--- src/rtl/instruction_prefetch_queue.sv ---
// Instruction prefetch queue: fetches bytes from MMU port B, assembles big-endian
// 32-bit opcodes tagged with their fetch address, and buffers them for decode.
module instruction_prefetch_queue #(
  parameter int unsigned DEPTH    = 4,
  parameter logic [31:0] RESET_PC = 32'h0000_0000
) (
  input  logic                     clk,
  input  logic                     reset,
  output logic [31:0]              mem_addr,
  output logic                     mem_request,
  input  logic [7:0]               mem_data,
  input  logic                     mem_busy,
  input  logic                     redirect,
  input  logic [31:0]              redirect_target,
  input  logic                     consume,
  output logic [31:0]              opcode,
  output logic [31:0]              opcode_pc,
  output logic                     opcode_valid,
  output logic [$clog2(DEPTH):0]   queue_count
);

  localparam int unsigned AW = $clog2(DEPTH);
  localparam logic [AW:0] FULL_COUNT = (AW+1)'(DEPTH);

  typedef enum logic [1:0] {
    S_IDLE,
    S_ISSUE,
    S_WAIT,
    S_DRAIN
  } state_t;

  state_t          r_state;
  state_t          w_state_nxt;
  logic [31:0]     r_fetch_pc;
  logic [1:0]      r_byte_idx;
  logic [23:0]     r_word;
  logic [31:0]     r_fifo_op [DEPTH];
  logic [31:0]     r_fifo_pc [DEPTH];
  logic [AW-1:0]   r_rd_ptr;
  logic [AW-1:0]   r_wr_ptr;
  logic [AW:0]     r_count;

  logic            w_req;
  logic            w_hold;
  logic            w_capture;
  logic            w_push;
  logic            w_pop;

  // A new word may only start when there is room for it, so pushes never overflow.
  assign w_hold    = (r_byte_idx == 2'd0) && (r_count == FULL_COUNT);
  assign w_capture = (r_state == S_WAIT) && !mem_busy;
  assign w_push    = w_capture && (r_byte_idx == 2'd3) && !redirect;
  assign w_pop     = consume && opcode_valid && !redirect;

  always_comb begin
    w_state_nxt = r_state;
    w_req       = 1'b0;
    unique case (r_state)
      S_IDLE:  w_state_nxt = S_ISSUE;
      S_ISSUE: begin
        w_req = !w_hold;
        if (w_req && !mem_busy) w_state_nxt = S_WAIT;
      end
      S_WAIT:  if (!mem_busy) w_state_nxt = S_ISSUE;
      S_DRAIN: if (!mem_busy) w_state_nxt = S_ISSUE;
      default: w_state_nxt = S_IDLE;
    endcase
    // A DRAIN still waiting on the MMU keeps draining; issuing now would overlap requests.
    if (redirect) begin
      if (r_state == S_WAIT || (r_state == S_DRAIN && mem_busy))
        w_state_nxt = S_DRAIN;
      else
        w_state_nxt = S_ISSUE;
    end
  end

  always_ff @(posedge clk) begin
    if (reset) begin
      r_state <= S_IDLE;
    end else begin
      r_state <= w_state_nxt;
    end
  end

  always_ff @(posedge clk) begin
    if (reset) begin
      r_fetch_pc <= RESET_PC;
      r_byte_idx <= '0;
      r_word     <= '0;
      r_rd_ptr   <= '0;
      r_wr_ptr   <= '0;
      r_count    <= '0;
      for (int unsigned i = 0; i < DEPTH; i++) begin
        r_fifo_op[i] <= '0;
        r_fifo_pc[i] <= '0;
      end
    end else if (redirect) begin
      r_fetch_pc <= {redirect_target[31:2], 2'b00};
      r_byte_idx <= '0;
      r_rd_ptr   <= '0;
      r_wr_ptr   <= '0;
      r_count    <= '0;
    end else begin
      if (w_capture) begin
        unique case (r_byte_idx)
          2'd0: r_word[23:16] <= mem_data;
          2'd1: r_word[15:8]  <= mem_data;
          2'd2: r_word[7:0]   <= mem_data;
          default: begin
            r_fifo_op[r_wr_ptr] <= {r_word, mem_data};
            r_fifo_pc[r_wr_ptr] <= r_fetch_pc;
            r_wr_ptr            <= r_wr_ptr + 1'b1;
            r_fetch_pc          <= r_fetch_pc + 32'd4;
          end
        endcase
        r_byte_idx <= r_byte_idx + 2'd1;
      end
      if (w_pop) r_rd_ptr <= r_rd_ptr + 1'b1;
      unique case ({w_push, w_pop})
        2'b10:   r_count <= r_count + 1'b1;
        2'b01:   r_count <= r_count - 1'b1;
        default: r_count <= r_count;
      endcase
    end
  end

  assign mem_request  = w_req;
  assign mem_addr     = r_fetch_pc + {30'd0, r_byte_idx};
  assign opcode       = r_fifo_op[r_rd_ptr];
  assign opcode_pc    = r_fifo_pc[r_rd_ptr];
  assign opcode_valid = (r_count != '0);
  assign queue_count  = r_count;

endmodule

--- config.mk ---
export PLATFORM = ihp-sg13g2
export DESIGN_NAME = instruction_prefetch_queue
export DESIGN_NICKNAME = d
export VERILOG_FILES = /design/src/rtl/instruction_prefetch_queue.sv
export SDC_FILE = /design/constraint.sdc
export NUM_CORES = 1
export LEC_CHECK = 0
export BUFFER_PORTS_ARGS = -buffer_cell sg13g2_buf_2
export CAP_MARGIN = 10
export CORE_UTILIZATION = 30
export CTS_CLUSTER_SIZE = 5
export DETAILED_ROUTE_END_ITERATION = 8
export PLACE_DENSITY = 0.53
export SLEW_MARGIN = 25
export SYNTH_ARGS = -nofsm -noshare
export SYNTH_HDL_FRONTEND = slang
export SYNTH_SLANG_ARGS = --single-unit
export TNS_END_PERCENT = 10
--- constraint.sdc ---
create_clock -name clk -period 2.3 [get_ports clk]
set_clock_uncertainty 0.1 [all_clocks]
set_input_delay 0.69 -clock clk [delete_from_list [all_inputs] [get_ports clk]]
set_output_delay 0.69 -clock clk [all_outputs]
set_load 0.05 [all_outputs]
==> results.txt, run 1 <==
Overall track demand over capacity in global routing -> 6.840%
Cells traversed along the worst timing path -> buf_1 -> mux4_1 -> buf_2
Primary FF master, synth -> dfrbpq_1
Failing checks -> max-fanout violations
Root Driver -> buf_16
Via count of the first global-routing pass -> 12530
Total detailed-routing wirelength -> 61530 µm
Number of max-slew violations in the final report -> 0
Crit. End Element -> output pin
Count of antenna-violating nets left after detailed routing -> 0
Length of the first detailed-routing pass in iterations -> 4
Die footprint -> 117900 µm²
Number of nets in the layout -> 2168
Worst Path Max Fanout -> 6
Synthesized instance count -> 1539
Area growth syn-to-layout -> 24.96%
# IOs -> 146
H-tree levels -> 4
Family with the most delay on the worst path -> buffers and inverters
Final setup vio count -> 0
Final setup TNS -> 0 ns
Setup repair after global routing missed its margin -> no
Via density per instance -> 5.585
Clock period minus worst slack -> 2.162 ns
Class of the worst hold path -> register to register
Vias post-DR -> 11850
Arrival time at the worst endpoint -> 1.37 ns
Layout fillers -> 5868
Number of I/O port buffers -> 141
Final period util -> 93.99%
Required time at the worst-slack endpoint -> 1.51 ns
Transition time at the pin with the least slew margin -> 0.4918 ns
Number of distinct library cells after synthesis -> 33
Clock latency of the later-clocked register in the worst-skew pair -> 0.31 ns
Tap cell count -> 0
Total clock sinks -> 315
Setup bufs post-CTS -> 0
Worst setup path class -> register to output pin
Syn_area_per_cell -> 18.54 µm²
Vert. Die Dim -> 343.4 µm
Wire length per cell after detailed routing -> 29.00 µm
Most frequent cell after synthesis -> nand2_1
Crit path max-delay cell type -> mux4_1
Routability congestion estimate -> 0.4703
Top cells by instance count after synthesis -> 438 x nand2_1, 315 x dfrbpq_1, 211 x o21ai_1, 81 x buf_1, 68 x and2_1
Detailed placement HPWL -> 47400 µm
Antenna violations before repair -> 0
Floorplan die width -> 343.4 µm
TritonCTS clock tree -> done
Pwr per Cell Area -> 422.3 nW/µm²
Number of storage elements in the synthesis netlist -> 315
Netlist area before placement -> 28530 µm²
Cts bufs inserted -> 80
Pins over their fanout limit -> 1
Bufs and invs on worst path -> 2
Fraction of layout cells with a size suffix above 1 -> 13.43%
Residual DRC count -> 0
Static leakage -> 3862 nW
Reg clk slew, reported paths -> 0.02 ns
Total Power Consumption -> 15.05 mW
Result of the run -> finished, violations left
Synthesis Warnings -> 1
Violation count after the first detailed-route iteration -> 486
Core Region -> 94210 µm²
Max-Slew Margin vs Limit -> 80.39%
Initial cell density of the core -> 30.28%
Final antenna diode count -> 0
Fmax -> 0.4626 GHz
Total number of placement rows -> 81
Synth area leaders -> dfrbpq_1 54%, nand2_1 11%, mux4_1 8.3%
Global-route wire length before repair -> 92900 µm
Type of element launching the critical path -> register
Aggregate global routing overflow -> 0
Pin count of the biggest net entering global routing -> 17
Max incr delay on CP -> 0.34 ns
Final hold violation count -> 0
Max_cap viols -> 0
Cell type with the largest total area after synthesis -> dfrbpq_1
Max Buffers Root-to-Sink -> 3
Seq/Total Area, Yosys -> 54.09%
Synth top area share -> 54.09%
IR drop worst, VDD -> 9.226 mV
area by class of cell:
cell class	count	area, µm²	area share [%]
Tie cell	317	2301	6.454
Multi-Input combinational cell	1041	11050	31.00
Timing Repair Buffer	352	3099	8.693
Clock buffer	81	3674	10.31
Sequential cell	315	15440	43.30
Inverter	16	87.09	0.2443
state kept, by name, indices dropped and copies added (netlist names), named ones only:
| register | flops |
|---|---|
| r_fifo_op | 128 |
| r_fifo_pc | 120 |
| r_fetch_pc | 30 |
| r_word | 24 |
| queue_count | 3 |
| r_byte_idx | 2 |
| r_rd_ptr | 2 |
| r_state | 2 |
| r_wr_ptr | 2 |
worst register-to-register path, delay by kind of cell, from the launching register on:
family / cells / stage delay (ns)
and+or+nand+nor: 4 / 1.05
muxes: 1 / 0.21
DFF: 1 / 0.30
per-stage QoR:
step                instance area [µm²]  cells  hold WS (ns)  utilization, %  setup WS, ns
finish                            35650   2122        0.1805           37.84        0.1383
global route                      35650   2122        0.1965           37.84      0.001905
CTS                               35640   2122        0.1821           37.83       0.03660
detailed placement                31960   2041        0.1764           33.92       0.04684
global placement                  31960   2041        0.1712           33.92       0.06447
floorplan                         30810   1854        0.1622               -        0.3862
cells in the final DEF, fill, tap and decap left out, drive strengths merged:
cell	n
xnor2	28
mux2	3
xor2	4
nor4	17
nand3	13
and2	68
nand3b	2
nand2	438
tielo	2
nand2b	4
buf	433
nor2	24
or3	4
or2	1
mux4	62
a21o	63
and4	6
nand4	12
nor2b	5
a21oi	56
dfrbpq	315
tiehi	315
and3	5
nor3	15
o21ai	211
inv	16
layer usage:
metal / GRT usage [%] / vias to the layer above / wire [µm]
Metal1: - / 6361 / -
Metal2: 16.60 / 5396 / 33320
Metal3: 11.23 / 94 / 27570
Metal4: 0 / 0 / 635
Metal5: 0 / - / 0
cells by family after synthesis:
| family | synth area share, % |
|---|---|
| flops | 54.09 |
| xor+xnor | 1.628 |
| simple gates | 17.34 |
| mux | 8.472 |
| other cells | 0.05088 |
| buf+inv | 7.117 |
| compound gates | 11.30 |
report_power, final:
group,switching (mW),internal (mW)
clock network,2.05,5.10
logic,0.294,0.100
registers,0.0358,7.47
repair_timing:
| item | 4_1_cts | 5_1_grt |
|---|---|---|
| pin swaps | 0 | 0 |
| hold buffers | 0 | 0 |
| setup endpoints to repair | 30 | 10 |
| gates resized for setup | 4 | 2 |
| endpoints found under the hold margin | 0 | 0 |
final timing paths:
| kind | start | to | slack, ns | cells after the start |
|---|---|---|---|---|
| worst max register to register | r_fetch_pc[17] | r_fetch_pc[26] | 0.50 | 5 |
| worst min register to register | r_fifo_pc[3][2] | r_fifo_pc[3][2] | 0.18 | 2 |
| worst min-delay path | r_fifo_pc[3][2] | r_fifo_pc[3][2] | 0.18 | 2 |
| worst max-delay path | register | opcode[13] | 0.14 | 3 |
(Power assumes the default switching activity.)
==> run 2, diff against run 1 <==
--- a/config.mk
+++ b/config.mk
@@ -7,10 +7,12 @@
 export LEC_CHECK = 0
 export BUFFER_PORTS_ARGS = -buffer_cell sg13g2_buf_2
 export CAP_MARGIN = 10
-export CORE_UTILIZATION = 30
+export CORE_UTILIZATION = 45
+export CTS_BUF_LIST = sg13g2_buf_16
 export CTS_CLUSTER_SIZE = 5
 export DETAILED_ROUTE_END_ITERATION = 8
-export PLACE_DENSITY = 0.53
+export PLACE_DENSITY = 0.72
+export REMOVE_ABC_BUFFERS = 1
 export SLEW_MARGIN = 25
 export SYNTH_ARGS = -nofsm -noshare
 export SYNTH_HDL_FRONTEND = slang
==> run 2 against run 1 <==
  * The run still ends with max-fanout violations unresolved
  * Design area is 0.15% higher
  * Wire length is 6.6% lower
  * Register-to-register slack worse by 0.04 ns
  * Hold slack worse by 0.0021 ns
  * Maximum frequency is 2.3% lower
  * Worst setup slack worse by 0.050 ns
  * Combinational power is 2% lower
  * Global-route usage is 2.3 points higher
  * Count of clock-buffer cells in the layout stayed put
  * Cell count is 0.33% higher
  * Critical path type unchanged
  * Largest cell class unchanged
  * Highest routed layer unchanged
==> results.txt, run 2 (same netlist as run 1, synthesis figures left out) <==
Result of the run -> finished, violations left (unchanged)
Failing checks -> max-fanout violations (unchanged)
Number of nets in the layout -> 2175 (was 2168)
Total area of sequential cells -> 15430 µm² (was 15440 µm²)
Residual DRC count -> 0 (unchanged)
Vert. Die Dim -> 286.8 µm (was 343.4 µm)
Clock latency of the later-clocked register in the worst-skew pair -> 0.31 ns (about the same)
Core Region -> 62750 µm² (was 94210 µm²)
TritonCTS clock tree -> done (unchanged)
Top library cells by usage in the layout, fill and taps aside -> 438 x nand2_1, 315 x dfrbpq_1, 315 x tiehi (was 438 x nand2_1, 315 x tiehi, 313 x dfrbpq_1)
Total clock sinks -> 315 (unchanged)
Overall track demand over capacity in global routing -> 9.108% (was 6.840%)
Fraction of layout cells with a size suffix above 1 -> 13.25% (was 13.43%)
Fmax -> 0.4522 GHz (was 0.4626 GHz)
Metal4 capacity usage during global routing -> 0.01041% (was 0%)
Biggest registers after layout -> r_fifo_op: 128 flops, r_fifo_pc: 120 flops, r_fetch_pc: 30 flops (unchanged)
Area growth syn-to-layout -> 25.14% (was 24.96%)
Power share of the combinational group -> 2.6% (about the same)
Detailed placement HPWL -> 43670 µm (was 47400 µm)
Max Buffers Root-to-Sink -> 3 (unchanged)
Total detailed-routing wirelength -> 57470 µm (was 61530 µm)
Register bank with the most flops -> r_fifo_op (unchanged)
# IOs -> 146 (unchanged)
Die footprint -> 82250 µm² (was 117900 µm²)
Final period util -> 96.15% (was 93.99%)
Via density per instance -> 5.647 (was 5.585)
Layout fillers -> 3274 (was 5868)
Root Driver -> buf_16 (unchanged)
Total Power Consumption -> 15.01 mW (was 15.05 mW)
Cts bufs inserted -> 80 (unchanged)
Final setup vio count -> 0 (unchanged)
Aggregate global routing overflow -> 0 (unchanged)
Transition time at the pin with the least slew margin -> 0.4754 ns (was 0.4918 ns)
Static leakage -> 1921 nW (was 3862 nW)
Required time at the worst-slack endpoint -> 1.51 ns (about the same)
Count of hold buffers inserted by post-cts repair -> 0 (unchanged)
Pins over their fanout limit -> 1 (unchanged)
Net switching power -> 2.345 mW (was 2.382 mW)
Setup bufs post-CTS -> 0 (unchanged)
Total of cells resized after clock tree synthesis -> 0 (was 4)
Global-route wire length before repair -> 88590 µm (was 92900 µm)
Metal3 routing resource usage after global routing -> 14.89% (was 11.23%)
Antenna violations before repair -> 0 (unchanged)
Net switching fraction of the power -> 15.62% (was 15.82%)
Class of the worst hold path -> register to register (unchanged)
GR Metal2 Demand/Resource -> 22.20% (was 16.60%)
Violation count after the first detailed-route iteration -> 577 (was 486)
Vias post-DR -> 12020 (was 11850)
Global-route layer with the greatest usage -> Metal2 (unchanged)
Tap cell count -> 0 (unchanged)
Area occupied by multi-input gates -> 11050 µm² (unchanged)
Final setup TNS -> 0 ns (unchanged)
Setup repair after global routing missed its margin -> no (unchanged)
Length of the first detailed-routing pass in iterations -> 4 (unchanged)
Reg clk slew, reported paths -> 0.02 ns (about the same)
Number of max-slew violations in the final report -> 0 (unchanged)
Pin count of the biggest net entering global routing -> 17 (unchanged)
Hold slack -> 0.1784 ns (was 0.1805 ns)
Floorplan die width -> 286.8 µm (was 343.4 µm)
Routability congestion estimate -> 0.5456 (was 0.4703)
IR drop worst, VDD -> 10.90 mV (was 9.226 mV)
Flip-flop count of the largest register, all copies and words added -> 128 (unchanged)
H-tree levels -> 4 (unchanged)
Max_cap viols -> 0 (unchanged)
Worst Path Max Fanout -> 7 (was 6)
Crit. End Element -> output pin (unchanged)
Max-Slew Margin vs Limit -> 81.04% (was 80.39%)
Wire length per cell after detailed routing -> 26.99 µm (was 29.00 µm)
Pwr per Cell Area -> 420.5 nW/µm² (was 422.3 nW/µm²)
Worst setup path class -> register to output pin (unchanged)
Clock period minus worst slack -> 2.212 ns (was 2.162 ns)
Clock power frac -> 47.4% (was 47.5%)
Arrival time at the worst endpoint -> 1.42 ns (was 1.37 ns)
Cell internal power dissipation -> 12.67 mW (about the same)
Type of element launching the critical path -> register (unchanged)
Via count of the first global-routing pass -> 12620 (was 12530)
Share of total power in sequential cells -> 50.0% (was 49.9%)
Commonest non-fill, non-tap cell in the layout -> nand2_1 (unchanged)
Final antenna diode count -> 0 (unchanged)
Initial cell density of the core -> 45.46% (was 30.28%)
Count of antenna-violating nets left after detailed routing -> 0 (unchanged)
Number of I/O port buffers -> 141 (unchanged)
Final hold violation count -> 0 (unchanged)
Total number of placement rows -> 66 (was 81)
-- run 2: cell count changes in the layout (fill, tap and decap cells not counted), sizes merged --
| cell | before | now |
|---|---|---|
| buf | 433 | 440 |
-- run 2: layer usage --
metal	share of wire, %	wire [µm]
Metal5	0	0
Metal3	45	25660
Metal4	1.7	949
Metal2	54	30860
-- run 2: critical path, stage by stage, from the launching register on --
cell	delay (ns)
dfrbpq_1	0.30
buf_8	0.16
buf_1	0.17
mux4_1	0.32
buf_2	0.17
-- run 2: worst paths after layout --
check | cells after the start | start | slack (ns) | endpoint
min | 2 | r_fifo_pc[3][10] | 0.18 | r_fifo_pc[3][10]
max | 4 | register | 0.09 | opcode_pc[3]
min reg2reg | 2 | r_fifo_pc[3][10] | 0.18 | r_fifo_pc[3][10]
max reg2reg | 7 | r_fetch_pc[4] | 0.46 | r_fetch_pc[17]
-- run 2: stage by stage --
stage               utilization (%)  area [µm²]  instances  setup slack (ns)
detailed placement            51.04       32030       2048           0.04931
CTS                           56.89       35700       2129           0.05400
finish                        56.89       35700       2129           0.08847
floorplan                         -       28870       1689            -1.958
global placement              51.04       32030       2048           0.07575
global route                  56.89       35700       2129          0.004373
-- run 2: final cells by class --
cell class                      count  share of cell area (%)
Tie cell                          317                   6.444
Inverter                           16                  0.2440
Timing Repair Buffer              359                   8.838
Multi-Input combinational cell   1041                   30.96
Sequential cell                   315                   43.23
Clock buffer                       81                   10.29
-- run 2: power groups by stage --
| stage | Clock (mW) | Sequential [mW] | Combinational [mW] |
|---|---|---|---|
| 2_1_floorplan | 0 | 7.61 | 0.142 |
| 3_3_place_gp | 0 | 7.56 | 0.372 |
| 3_5_place_dp | 0 | 7.56 | 0.375 |
| 4_1_cts | 7.15 | 7.51 | 0.377 |
| 5_1_grt | 7.37 | 7.51 | 0.429 |
| 6_report | 7.12 | 7.51 | 0.388 |
==> run 3, diff against run 2 <==
--- a/config.mk
+++ b/config.mk
@@ -7,6 +7,7 @@
 export LEC_CHECK = 0
 export BUFFER_PORTS_ARGS = -buffer_cell sg13g2_buf_2
 export CAP_MARGIN = 10
+export CORE_ASPECT_RATIO = 0.8
 export CORE_UTILIZATION = 45
 export CTS_BUF_LIST = sg13g2_buf_16
 export CTS_CLUSTER_SIZE = 5
==> run 3 against run 2 <==
  * Largest cell class unchanged
  * The flow still finishes with violations (max-fanout violations)
  * Via count barely moved
  * Sequential power about the same
  * Critical path type unchanged
  * Cell count shrank 0.28%
  * Largest power group unchanged
  * Combinational power barely moved
==> results.txt, run 3 (same netlist as run 1, synthesis figures left out) <==
Result of the run -> finished, violations left (unchanged)
Failing checks -> max-fanout violations (unchanged)
Core Region -> 62620 µm² (was 62750 µm²)
Required time at the worst-slack endpoint -> 1.51 ns (about the same)
Via count of the first global-routing pass -> 12470 (was 12620)
Hold slack -> 0.1823 ns (was 0.1784 ns)
Wire length per cell after detailed routing -> 27.53 µm (was 26.99 µm)
Post-route insts no fill -> 2123 (was 2129)
Worst hold path cell count -> 2 (unchanged)
Worst setup slack after layout -> 0.1799 ns (was 0.08847 ns)
R2r startpoint -> r_fetch_pc[9] (was r_fetch_pc[4])
Routability congestion estimate -> 0.4998 (was 0.5456)
Overall track demand over capacity in global routing -> 9.214% (was 9.108%)
Placed Area -> 32020 µm² (was 32030 µm²)
Number of I/O port buffers -> 141 (unchanged)
Count of antenna-violating nets left after detailed routing -> 0 (unchanged)
Setup repair after global routing missed its margin -> no (unchanged)
Register bank with the most flops -> r_fifo_op (unchanged)
H-tree levels -> 4 (unchanged)
Final setup vio count -> 0 (unchanged)
Detailed placement HPWL -> 44470 µm (was 43670 µm)
Max incr delay on CP -> 0.31 ns (was 0.32 ns)
Final antenna diode count -> 0 (unchanged)
Crit path max-delay cell type -> mux4_1 (unchanged)
Family with the most delay on the worst path -> buffers and inverters (unchanged)
Bufs and invs on worst path -> 3 (unchanged)
Floorplan die width -> 316.5 µm (was 286.8 µm)
Type of element launching the critical path -> register (unchanged)
Total clock sinks -> 315 (unchanged)
Pins over their fanout limit -> 1 (unchanged)
Worst Path Max Fanout -> 8 (was 7)
Max_cap viols -> 0 (unchanged)
Root Driver -> buf_16 (unchanged)
Cells traversed along the worst timing path -> buf_8 -> buf_1 -> mux4_1 -> buf_2 (unchanged)
Class of the worst hold path -> register to register (unchanged)
Total number of placement rows -> 59 (was 66)
Final hold violation count -> 0 (unchanged)
Commonest non-fill, non-tap cell in the layout -> nand2_1 (unchanged)
Clock period minus worst slack -> 2.120 ns (was 2.212 ns)
Biggest registers after layout -> r_fifo_op: 128 flops, r_fifo_pc: 120 flops, r_fetch_pc: 30 flops (unchanged)
Reg clk slew, reported paths -> 0.02 ns (about the same)
Tap cell count -> 0 (unchanged)
Vias post-DR -> 12030 (was 12020)
Startpoint of the tightest hold check path -> r_fifo_pc[3][23] (was r_fifo_pc[3][10])
Fmax -> 0.4717 GHz (was 0.4522 GHz)
Clock latency of the later-clocked register in the worst-skew pair -> 0.31 ns (about the same)
Fraction of layout cells with a size suffix above 1 -> 13.52% (was 13.25%)
Worst setup path class -> register to output pin (unchanged)
Instance count on the critical path -> 4 (unchanged)
Reg2Reg Capture Point -> r_fetch_pc[31] (was r_fetch_pc[17])
Layout fillers -> 3225 (was 3274)
Vert. Die Dim -> 260.2 µm (was 286.8 µm)
Max-Slew Margin vs Limit -> 82.11% (was 81.04%)
Length of the first detailed-routing pass in iterations -> 4 (unchanged)
Cells on worst reg2reg path -> 5 (was 7)
Arrival time at the worst endpoint -> 1.33 ns (was 1.42 ns)
Worst R2R Setup Slack -> 0.35 ns (was 0.46 ns)
IR drop worst, VDD -> 8.415 mV (was 10.90 mV)
Final core utilization -> 57.00% (was 56.89%)
Antenna violations before repair -> 0 (unchanged)
Number of nets in the layout -> 2169 (was 2175)
Aggregate global routing overflow -> 0 (unchanged)
Crit. End Element -> output pin (unchanged)
DP Cell Count -> 2042 (was 2048)
Initial cell density of the core -> 45.55% (was 45.46%)
Static leakage -> 1924 nW (was 1921 nW)
Die footprint -> 82350 µm² (was 82250 µm²)
Flip-flop count of the largest register, all copies and words added -> 128 (unchanged)
Number of max-slew violations in the final report -> 0 (unchanged)
Pin count of the biggest net entering global routing -> 17 (unchanged)
End point of the worst hold path -> r_fifo_pc[3][23] (was r_fifo_pc[3][10])
# IOs -> 146 (unchanged)
Max Buffers Root-to-Sink -> 3 (unchanged)
Top library cells by usage in the layout, fill and taps aside -> 438 x nand2_1, 315 x tiehi, 313 x dfrbpq_1 (was 438 x nand2_1, 315 x dfrbpq_1, 315 x tiehi)
Via density per instance -> 5.667 (was 5.647)
Global-route wire length before repair -> 90170 µm (was 88590 µm)
Pwr per Cell Area -> 420.2 nW/µm² (was 420.5 nW/µm²)
Area growth syn-to-layout -> 25.14% (about the same)
Residual DRC count -> 0 (unchanged)
Total detailed-routing wirelength -> 58440 µm (was 57470 µm)
Transition time at the pin with the least slew margin -> 0.4485 ns (was 0.4754 ns)
TritonCTS clock tree -> done (unchanged)
Cts bufs inserted -> 80 (unchanged)
Total non-filler cell area in the finished layout -> 35700 µm² (about the same)
Violation count after the first detailed-route iteration -> 557 (was 577)
Place WS -> 0.08111 ns (was 0.04931 ns)
Final period util -> 92.18% (was 96.15%)
==> run 3: cell count changes in the layout (fill, tap and decap cells not counted), sizes merged <==
cell and delta:
buf -6
==> run 3: final cells by class <==
| type | instances | area [µm²] | area share [%] |
|---|---|---|---|
| clock buffer | 81 | 3674 | 10.29 |
| inverter | 16 | 87.09 | 0.2440 |
| multi-input combinational | 1041 | 11050 | 30.96 |
| sequential | 315 | 15440 | 43.24 |
| tie | 317 | 2301 | 6.445 |
| timing repair buffer | 353 | 3150 | 8.823 |
==> run 3: power breakdown <==
group	switching [mW]	internal (mW)
clock network	2.01	5.10
registers	0.0358	7.47
logic	0.291	0.0987
==> run 3: timing repair <==
item,CTS,global route
hold buffers,0,0
setup endpoints to repair,0,5
setup buffers,0,0
gates resized for setup,0,2
==> run 3: per-stage QoR <==
stage,total power [mW],TNS (ns)
2_1_floorplan,7.751,-417.02
3_3_place_gp,7.929,0
3_5_place_dp,7.933,0
4_1_cts,15.03,0
5_1_grt,15.31,0
6_report,15.00,0
==> run 3: tightest hold or removal path: stages, from the launching register on <==
cell and delay [ns]:
dfrbpq_1 0.17, nand2_1 0.04, o21ai_1 0.04
==> run 3: worst max path at each step <==
stage | to | slack [ns]
after floorplan | r_fifo_op[0][0] | -1.96
after global placement | r_fifo_pc[3][21] | 0.13
after detailed placement | r_fifo_op[3][19] | 0.08
after CTS | opcode_pc[16] | 0.04
after global routing | mem_request | 0.10
final | opcode_pc[31] | 0.18
==> run 3: routing by layer <==
layer   vias up  wire [µm]  global-route usage, %
Metal2     5484      30650                  21.75
Metal1     6360          -                      -
Metal4        2       1127                 0.1222
Metal3      186      26660                  15.47
Metal5        -          2                      0
